$ cat src/rtl/ct_ifu_tage_array_ctrl.sv
// TAGE prediction table SRAM controller: zero-init sweep, read/update arbitration
// with a 2-entry update queue and bounded write starvation; all SRAM pins registered.
module ct_ifu_tage_array_ctrl #(
    parameter int DEPTH      = 1024,
    parameter int INDEX_W    = 10,
    parameter int DATA_W     = 64,
    parameter int STARVE_MAX = 4
) (
    input  logic               forever_cpuclk,
    input  logic               cpurst,
    input  logic               ifu_tage_inv,
    input  logic               pred_rd_vld,
    input  logic [INDEX_W-1:0] pred_rd_index,
    output logic               pred_rd_ready,
    output logic               pred_rd_data_vld,
    output logic [DATA_W-1:0]  pred_rd_data,
    input  logic               upd_vld,
    input  logic [INDEX_W-1:0] upd_index,
    input  logic [DATA_W-1:0]  upd_data,
    input  logic [DATA_W-1:0]  upd_mask,
    output logic               upd_ready,
    output logic               tage_init_done,
    input  logic [DATA_W-1:0]  tage_pre_data_out,
    output logic               tage_pred_array_clk_en,
    output logic               tage_pred_array_cen_b,
    output logic               tage_pred_array_gwen,
    output logic [INDEX_W-1:0] tage_pred_array_index,
    output logic [DATA_W-1:0]  tage_pred_array_din,
    output logic [DATA_W-1:0]  tage_pred_bwen
);

    localparam int STARVE_W = $clog2(STARVE_MAX + 1);

    typedef enum logic {INIT, RUN} state_t;

    state_t              state;
    logic [INDEX_W-1:0]  init_cnt;
    logic [STARVE_W-1:0] starve;

    logic [INDEX_W-1:0]  q_index [2];
    logic [DATA_W-1:0]   q_data  [2];
    logic [DATA_W-1:0]   q_mask  [2];
    logic                wr_ptr;
    logic                rd_ptr;
    logic [1:0]          q_count;

    logic rd_pipe;
    logic run, q_empty, q_full, force_wr, rd_issue, wr_issue, init_issue, push;

    always_comb begin
        run           = (state == RUN) && !ifu_tage_inv;
        q_empty       = (q_count == 2'd0);
        q_full        = (q_count == 2'd2);
        force_wr      = run && !q_empty && (starve == STARVE_W'(STARVE_MAX));
        pred_rd_ready = run && !force_wr;
        upd_ready     = run && !q_full;
        rd_issue      = pred_rd_ready && pred_rd_vld;
        wr_issue      = force_wr || (run && !pred_rd_vld && !q_empty);
        init_issue    = (state == INIT) && !ifu_tage_inv;
        push          = upd_vld && upd_ready;
    end

    assign pred_rd_data = tage_pre_data_out;

    // FSM, sweep counter and the registered SRAM pins
    always_ff @(posedge forever_cpuclk or posedge cpurst) begin
        if (cpurst) begin
            state                  <= INIT;
            init_cnt               <= '0;
            tage_init_done         <= 1'b0;
            tage_pred_array_clk_en <= 1'b0;
            tage_pred_array_cen_b  <= 1'b1;
            tage_pred_array_gwen   <= 1'b1;
            tage_pred_array_index  <= '0;
            tage_pred_array_din    <= '0;
            tage_pred_bwen         <= '1;
        end else begin
            if (ifu_tage_inv) begin
                state          <= INIT;
                init_cnt       <= '0;
                tage_init_done <= 1'b0;
            end else if (state == INIT) begin
                init_cnt <= init_cnt + INDEX_W'(1);
                if (init_cnt == INDEX_W'(DEPTH - 1)) begin
                    state          <= RUN;
                    tage_init_done <= 1'b1;
                end
            end

            if (init_issue) begin
                tage_pred_array_clk_en <= 1'b1;
                tage_pred_array_cen_b  <= 1'b0;
                tage_pred_array_gwen   <= 1'b0;
                tage_pred_array_index  <= init_cnt;
                tage_pred_array_din    <= '0;
                tage_pred_bwen         <= '0;
            end else if (rd_issue) begin
                tage_pred_array_clk_en <= 1'b1;
                tage_pred_array_cen_b  <= 1'b0;
                tage_pred_array_gwen   <= 1'b1;
                tage_pred_array_index  <= pred_rd_index;
                tage_pred_bwen         <= '1;
            end else if (wr_issue) begin
                tage_pred_array_clk_en <= 1'b1;
                tage_pred_array_cen_b  <= 1'b0;
                tage_pred_array_gwen   <= 1'b0;
                tage_pred_array_index  <= q_index[rd_ptr];
                tage_pred_array_din    <= q_data[rd_ptr];
                tage_pred_bwen         <= ~q_mask[rd_ptr];
            end else begin
                tage_pred_array_clk_en <= 1'b0;
                tage_pred_array_cen_b  <= 1'b1;
                tage_pred_array_gwen   <= 1'b1;
                tage_pred_bwen         <= '1;
            end
        end
    end

    // Queue pointers, occupancy and starvation tracking
    always_ff @(posedge forever_cpuclk or posedge cpurst) begin
        if (cpurst) begin
            wr_ptr  <= 1'b0;
            rd_ptr  <= 1'b0;
            q_count <= 2'd0;
            starve  <= '0;
        end else if (ifu_tage_inv) begin
            wr_ptr  <= 1'b0;
            rd_ptr  <= 1'b0;
            q_count <= 2'd0;
            starve  <= '0;
        end else begin
            if (push)
                wr_ptr <= ~wr_ptr;
            if (wr_issue)
                rd_ptr <= ~rd_ptr;
            case ({push, wr_issue})
                2'b10:   q_count <= q_count + 2'd1;
                2'b01:   q_count <= q_count - 2'd1;
                default: q_count <= q_count;
            endcase
            if (wr_issue || q_empty)
                starve <= '0;
            else if (starve != STARVE_W'(STARVE_MAX))
                starve <= starve + STARVE_W'(1);
        end
    end

    always_ff @(posedge forever_cpuclk) begin
        if (push) begin
            q_index[wr_ptr] <= upd_index;
            q_data[wr_ptr]  <= upd_data;
            q_mask[wr_ptr]  <= upd_mask;
        end
    end

    // Reads issued before an invalidate still return their data
    always_ff @(posedge forever_cpuclk or posedge cpurst) begin
        if (cpurst) begin
            rd_pipe          <= 1'b0;
            pred_rd_data_vld <= 1'b0;
        end else begin
            rd_pipe          <= rd_issue;
            pred_rd_data_vld <= rd_pipe;
        end
    end

endmodule

$ cat config.mk
export PLATFORM = asap7
export DESIGN_NAME = ct_ifu_tage_array_ctrl
export DESIGN_NICKNAME = d
export VERILOG_FILES = /design/src/rtl/ct_ifu_tage_array_ctrl.sv
export SDC_FILE = /design/constraint.sdc
export NUM_CORES = 1
export LEC_CHECK = 0
export BUFFER_PORTS_ARGS = -buffer_cell BUFx2_ASAP7_75t_R
export CAP_MARGIN = 20
export CORE_ASPECT_RATIO = 2
export CORE_MARGIN = 1.5
export CORE_UTILIZATION = 60
export CORNER = BC
export CTS_BUF_LIST = BUFx4_ASAP7_75t_R
export DETAILED_ROUTE_END_ITERATION = 10
export GPL_TIMING_DRIVEN = 0
export PLACE_DENSITY = 0.86
export SLEW_MARGIN = 40
export SYNTH_ARGS = -nofsm -noshare
export SYNTH_HDL_FRONTEND = slang
export SYNTH_SLANG_ARGS = --single-unit
$ cat constraint.sdc
# times in ps, capacitances in fF
create_clock -name forever_cpuclk -period 1655 [get_ports forever_cpuclk]
set_input_delay 165.5 -clock forever_cpuclk [delete_from_list [all_inputs] [get_ports forever_cpuclk]]
set_output_delay 165.5 -clock forever_cpuclk [all_outputs]
set_load 0.5 [all_outputs]
==> qor.txt, run 1 <==
run status - finished, final reports clean
Leak Pwr - 0.2021 uW
Post-CTS Resized - 0
Final Power - 753.2 uW
critical path class - flop to primary output
multi-input logic area - 111.2 um^2
Pins Over Slew Limit - 0
Via density - 7.194
Final period util - 24.99%
# DRC - 0
Root Buffer - BUFx4
cells after synthesis - 2050
CP max stage delay - 39 ps
FP Rows - 113
xor/xnor cell area share of the yosys netlist - 0.3969%
Cell Area, Synth - 282.8 um^2
top_reg_cell synth - DFFHQNx1
Max Clk Rate - 2.418 GHz
CORE AREA - 467.9 um^2
post-synth cell types - 39
Least-Margin Pin Slew - 62.98 ps
Reg clk slew, reported paths - 16 ps
Worst EP arrival - 248 ps
wirelength, routed - 7103 um
min Tclk post-route - 413.6 ps
H-tree depth - 3
number of global-route vias before repair - 19.95k
setup TNS - 0 ps
Simple-Gate Fraction of Synth Area - 8.707%
chip height - 33.70 um
Setup WS pre-CTS - 1254 ps
post-synthesis adder-cell area fraction - 0%
DP Cell Count - 2802
WL/cell - 2.430 um
Setup crit start kind - flop
fillers - 2329
crit-path cells - BUFx2 > AND2x2 > OR4x1 > BUFx2 > AND2x2 > BUFx2
Max Root-Sink Buffers - 3
RSZ-0062 raised after global routing - no
routability congestion estimate - 0.5858
Num CTS Buffers - 67
share of layout cells above drive strength 1 - 33.74%
Hold Path Class - flop to flop
share of the yosys chip area belonging to registers - 50.17%
clock skew - 6.678 ps
I/O pin count - 426
TritonCTS clock tree - built
CTS Sinks - 438
post-CTS setup buffer count - 0
grt total ovfl - 0
ant diodes - 0
Post-CTS Hold Buffers - 0
CP endpoint kind - primary output
final hold viol count - 0
WP data required - 1490 ps
cell mode on critical path - BUFx2
Horiz. Die Dim - 18.35 um
Max-Slew Margin vs Limit - 80.32%
largest family of logic cells by synthesized area - compound AO/OA/AOI/OAI gates
Syn Area/Cell - 0.1380 um^2
gr usage total - 13.52%
die area - 618.5 um^2
critical path fanouts, max - 10
pwr/cell area - 2239 mW/mm^2
hpwl dp - 5552 um
Final setup viols - 0
Worst path slowest cell - DFFASRHQNx1
flops & latches, synth - 438
non-filler cells, final - 2923
Buffers on Ports - 359
worst vdd rail ir drop - 756.8 uV
ys async rst share - 36.99%
final worst setup slack - 1241 ps
first-pass GRT wire length - 10850 um
TritonRoute pass-1 iters - 4
nets - 2862
register area - 141.9 um^2
Initial Util - 60.45%
antenna viol nets, final - 0
Layout area overhead - 18.95%
largest net degree at the start of global routing - 38
Yosys Warn Count - 1
compound-cell area share of the yosys netlist - 30.23%
worst skew pair latency - 78 ps
max cap viols - 0
Vias - 21.03k
DRT iter0 DRCs - 347
==> layout by cell type (no fill, tap or decap), types with 6 or more instances in the layout <==
cell type    count
AOI21x1        205
XOR2x2           6
DFFASRHQNx1    162
AO21x1         534
OAI22x1          9
AND2x2          78
AND3x1          91
OR3x1            6
NOR2x1          68
BUFx4          113
BUFx2          561
AO21x2          10
AO22x1           8
INVx1          233
TIEHIx1        162
DFFHQNx1       276
BUFx4f          10
BUFx16f          6
NAND2x1         15
BUFx6f          19
OA211x2         76
==> report_power, final <==
group          internal (uW)  total [uW]  switching [uW]  leakage (uW)
logic                   42.3        77.4            35.0         0.138
registers                367         375            7.91        0.0554
clock network            158         300             142       0.00870
==> per-stage QoR <==
stage	utilization [%]	cell area [um^2]	hold WS [ps]
final	71.90	336.4	31.68
after global routing	71.90	336.4	33.34
after CTS	71.90	336.4	32.01
after detailed placement	69.37	324.6	31.80
after global placement	68.95	322.6	31.46
after floorplan	-	289.9	30.83
==> critical path, delay by kind of cell (launching register included) <==
family                 cells  cell delay, ps
DFF                        1              39
and+or+nand+nor            3              69
buffers and inverters      3              60
==> cells in the mapped netlist (15+ instances only) <==
master / number / area, um^2
NAND2x1: 15 / 1.312
AOI21x1: 205 / 23.91
AND3x1: 91 / 7.961
BUFx6f: 19 / 2.770
AND2x2: 78 / 6.823
NOR2x1: 68 / 5.949
BUFx2: 202 / 14.73
AO21x1: 534 / 46.71
DFFASRHQNx1: 162 / 61.41
DFFHQNx1: 276 / 80.48
OA211x2: 76 / 8.865
INVx1: 230 / 10.06
==> cell type report <==
type                            count  area share, %
Clock buffer                      110          3.337
Tie cell                          162          2.106
Multi-Input combinational cell   1142          33.07
Clock inverter                     11         0.1820
Timing Repair Buffer              365          8.351
Sequential cell                   438          42.18
Tap cell                          226          1.959
Inverter                          230          2.999
Buffer                            239          5.820
==> per-layer routing <==
metal,global-route usage [%],vias up,wire [um]
M1,-,7839,-
M5,3.817,4,264
M3,28.63,1653,3552
M2,27.72,11283,2214
M7,0,-,0
M6,0,0,3
M4,5.809,249,1067
==> flip-flops by register name (all words and copies together) (netlist names), 2 cells and up <==
register	count
q_count	2
tage_pred_array_din	64
q_data	128
init_cnt	10
tage_pred_array_index	10
q_mask	128
q_index	20
tage_pred_bwen	64
starve	3
==> cell families (layout without fill, tap and decap cells) <==
group	after synthesis	in the layout
AOI/OAI and AO/OA	859	859
buffers and inverters	469	955
DFF	438	438
and+or+nand+nor	276	276
xor gates and xnor gates	7	7
other	1	162
==> final timing paths <==
| kind | start | endpoint | slack [ps] | cells after the start |
|---|---|---|---|---|
| max | q_count[1] | pred_rd_ready | 1241 | 6 |
| min | rd_pipe | pred_rd_data_vld | 32 | 1 |
| max reg2reg | state | q_data[1][41] | 1417 | 8 |
| min reg2reg | rd_pipe | pred_rd_data_vld | 32 | 1 |
| max in group asynchronous | cpurst | tage_pred_bwen[11] | 1458 | 4 |
| min in group asynchronous | cpurst | tage_pred_bwen[35] | 97 | 2 |
Note: power is estimated with default switching activity, not from simulation.
==> inputs of run 2 (changes only) <==
--- a/config.mk
+++ b/config.mk
@@ -5,16 +5,17 @@
 export SDC_FILE = /design/constraint.sdc
 export NUM_CORES = 1
 export LEC_CHECK = 0
+export ABC_AREA = 1
 export BUFFER_PORTS_ARGS = -buffer_cell BUFx2_ASAP7_75t_R
 export CAP_MARGIN = 20
 export CORE_ASPECT_RATIO = 2
 export CORE_MARGIN = 1.5
-export CORE_UTILIZATION = 60
+export CORE_UTILIZATION = 52
 export CORNER = BC
 export CTS_BUF_LIST = BUFx4_ASAP7_75t_R
 export DETAILED_ROUTE_END_ITERATION = 10
 export GPL_TIMING_DRIVEN = 0
-export PLACE_DENSITY = 0.86
+export PLACE_DENSITY = 0.8
 export SLEW_MARGIN = 40
 export SYNTH_ARGS = -nofsm -noshare
 export SYNTH_HDL_FRONTEND = slang
==> constraint.sdc (replaced) <==
# times in ps, capacitances in fF
create_clock -name forever_cpuclk -period 370 [get_ports forever_cpuclk]
set_input_delay 37 -clock forever_cpuclk [delete_from_list [all_inputs] [get_ports forever_cpuclk]]
set_output_delay 37 -clock forever_cpuclk [all_outputs]
set_load 0.5 [all_outputs]
==> qor.txt, run 2 <==
Layout area overhead - 35.01%
gr usage total - 12.92% (-0.59 points)
H-tree depth - 3 (unchanged)
hpwl dp - 5165 um (-7.0%)
clock skew - 6.424 ps (-0.2537 ps)
Simple-Gate Fraction of Synth Area - 15.96% (+7.3 points)
DP Cell Count - 2667 (-4.8%)
Num CTS Buffers - 69 (+3.0%)
Worst EP arrival - 272 ps (+24 ps)
Setup crit start kind - flop
grt total ovfl - 0 (unchanged)
worst vdd rail ir drop - 5434 uV (+620%)
pwr/cell area - 9729 mW/mm^2 (+330%)
Pins Over Slew Limit - 0 (unchanged)
DRT iter0 DRCs - 278 (-20%)
CORE AREA - 520.5 um^2 (+11%)
Reg clk slew, reported paths - 15 ps (about the same)
ys async rst share - 36.99% (unchanged)
WP data required - 333 ps (-1157 ps)
# DRC - 0 (unchanged)
flops & latches, synth - 438 (unchanged)
Vias - 21.85k (+3.9%)
Yosys Warn Count - 1 (unchanged)
M2 WL - 2410 um (+8.9%)
crit path buf inv count - 3 (unchanged)
I/O pin count - 426 (unchanged)
share of layout cells above drive strength 1 - 56.34% (+23 points)
critical path class - flop to primary output
register area - 141.9 um^2 (unchanged)
crit-path cells - NOR2x2 > INVx1 > AOI21x1 > BUFx2 > BUFx2
placed inst area - 314.9 um^2 (-3.0%)
top_reg_cell synth - DFFHQNx1
cell taking the most area after synthesis - DFFHQNx1
compound-cell area share of the yosys netlist - 23.54% (-6.7 points)
CTS Sinks - 438 (unchanged)
Final period util - 83.42%
fillers - 2361 (+1.4%)
ranking of synthesized cells by area - DFFHQNx1, DFFASRHQNx1, OA21x2, NAND2x1, BUFx2
number of global-route vias before repair - 21.28k (+6.7%)
M3 Resource Use GR - 29.14% (+0.51 points)
M4 GRT Util - 3.978% (-1.8 points)
final instance area - 369.4 um^2 (+9.8%)
post-synth cell types - 29 (-26%)
Cell Area, Synth - 273.6 um^2 (-3.2%)
ant diodes - 0 (unchanged)
Final setup viols - 0 (unchanged)
Top Registers - q_data (128), q_mask (128)
chip height - 35.44 um (+5.2%)
GRT M2 Usage - 26.56% (-1.2 points)
Worst path slowest cell - DFFASRHQNx1
Via density - 6.482 (-9.9%)
largest net degree at the start of global routing - 58 (+53%)
max cap viols - 0 (unchanged)
CP max stage delay - 59 ps (+19 ps)
largest family of logic cells by synthesized area - compound AO/OA/AOI/OAI gates
xor/xnor cell area share of the yosys netlist - 0.2931% (-0.10 points)
nets - 3294 (+15%)
Root Buffer - BUFx4
antenna viol nets, final - 0 (unchanged)
most frequent cell after synthesis - OA21x2
Initial Util - 52.57% (-7.9 points)
routability congestion estimate - 0.5588 (-4.6%)
worst skew pair latency - 77 ps (about the same)
most common cell after layout, fill and taps aside - BUFx2
CP endpoint kind - primary output
DR WL M4 - 939 um (-12%)
final hold viol count - 0 (unchanged)
TritonCTS clock tree - built
Max Root-Sink Buffers - 3 (unchanged)
Syn Area/Cell - 0.1436 um^2 (+4.1%)
RSZ-0062 raised after global routing - no
min Tclk post-route - 308.6 ps
Leak Pwr - 0.2331 uW (+15%)
final hold slack - 4.554 ps (-27.13 ps)
critical path fanouts, max - 10 (unchanged)
Post-CTS Hold Buffers - 561 (+561)
non-filler cells, final - 3371 (+15%)
post-CTS setup buffer count - 0 (unchanged)
Hold Path Class - primary input to flop
Max-Slew Margin vs Limit - 41.64% (-39 points)
cell mode on critical path - BUFx2
WL/cell - 2.222 um (-8.6%)
run status - finished, final reports clean
wire length on M3 - 3946 um (+11%)
Post-CTS Resized - 0 (unchanged)
Yosys top cell area share - 29.41% (+0.96 points)
TritonRoute pass-1 iters - 4 (unchanged)
delay-heaviest family, CP - buffers and inverters
multi-input logic area - 108.9 um^2 (-2.1%)
Commonest cells post-synth - OA21x2, NAND2x1, DFFHQNx1
setup TNS - 0 ps (unchanged)
GRT busiest layer - M3
first-pass GRT wire length - 11400 um (+5.1%)
Least-Margin Pin Slew - 186.8 ps (+123.8 ps)
cells after synthesis - 1905 (-7.1%)
Buffers on Ports - 360 (+0.28%)
post-synthesis adder-cell area fraction - 0% (unchanged)
Max Clk Rate - 3.240 GHz
Final Power - 3594 uW (+380%)
FP Rows - 119 (+5.3%)
most frequent cells in the layout - BUFx2, OA21x2, NAND2x1
share of the yosys chip area belonging to registers - 51.85% (+1.7 points)
die area - 681.2 um^2 (+10%)
wirelength, routed - 7490 um (+5.4%)
Horiz. Die Dim - 19.22 um (+4.7%)
## run 2: cell type report
class	count	share of cell area, %
clock buffers	116	3.205
inverters	177	2.115
repair buffers	940	18.75
multi-input cells	1096	29.48
flip-flops and latches	438	38.41
tie cells	162	1.918
clock inverters	11	0.1736
well taps	238	1.879
plain buffers	193	4.077
## run 2: metrics by stage
stage | setup WS [ps] | utilization, %
4_1_cts | 57.06 | 70.75
5_1_grt | 48.21 | 70.98
3_3_place_gp | -32.44 | 60.30
6_report | 61.36 | 70.98
3_5_place_dp | 99.58 | 60.50
2_1_floorplan | 82.32 | -
## run 2: cells by family (layout without fill, tap and decap cells)
kind of cell    Yosys count  after routing
compound gates          607            607
other cells               1            162
buf+inv                 370           1437
simple gates            484            484
flops                   438            438
xor+xnor                  5              5
## run 2: report_power, final
| group | total [uW] | internal [uW] | switching (uW) | leakage, uW |
|---|---|---|---|---|
| Combinational | 496 | 294 | 203 | 0.171 |
| Clock | 1390 | 747 | 648 | 0.00919 |
| Sequential | 1700 | 1660 | 46.6 | 0.0528 |
| Total | 3590 | 2700 | 897 | 0.233 |
## run 2: final timing paths
path	startpoint	end	slack, ps	cells after the start
min	pred_rd_index[1]	tage_pred_array_index[1]	5	6
max	state	pred_rd_ready	61	5
max reg2reg	state	tage_pred_array_din[41]	96	7
min reg2reg	rd_pipe	pred_rd_data_vld	32	1
max in group asynchronous	cpurst	tage_pred_bwen[5]	262	6
min in group asynchronous	cpurst	tage_pred_array_din[17]	7	5
## run 2: per-layer routing
| metal | share of wire (%) | up-vias |
|---|---|---|
| M4 | 13 | 177 |
| M1 | - | 8284 |
| M5 | 2.5 | 2 |
| M3 | 53 | 1622 |
| M6 | 0 | 2 |
| M7 | 0.053 | - |
| M2 | 32 | 11764 |
## run 2: worst reg2reg max path, delay by kind of cell, from the launching register on
kind                   cells  stage delay (ps)
flip-flops                 1               59
buffers and inverters      4              122
AND/OR/NAND/NOR            2               56
AO/OA/AOI/OAI              1               21
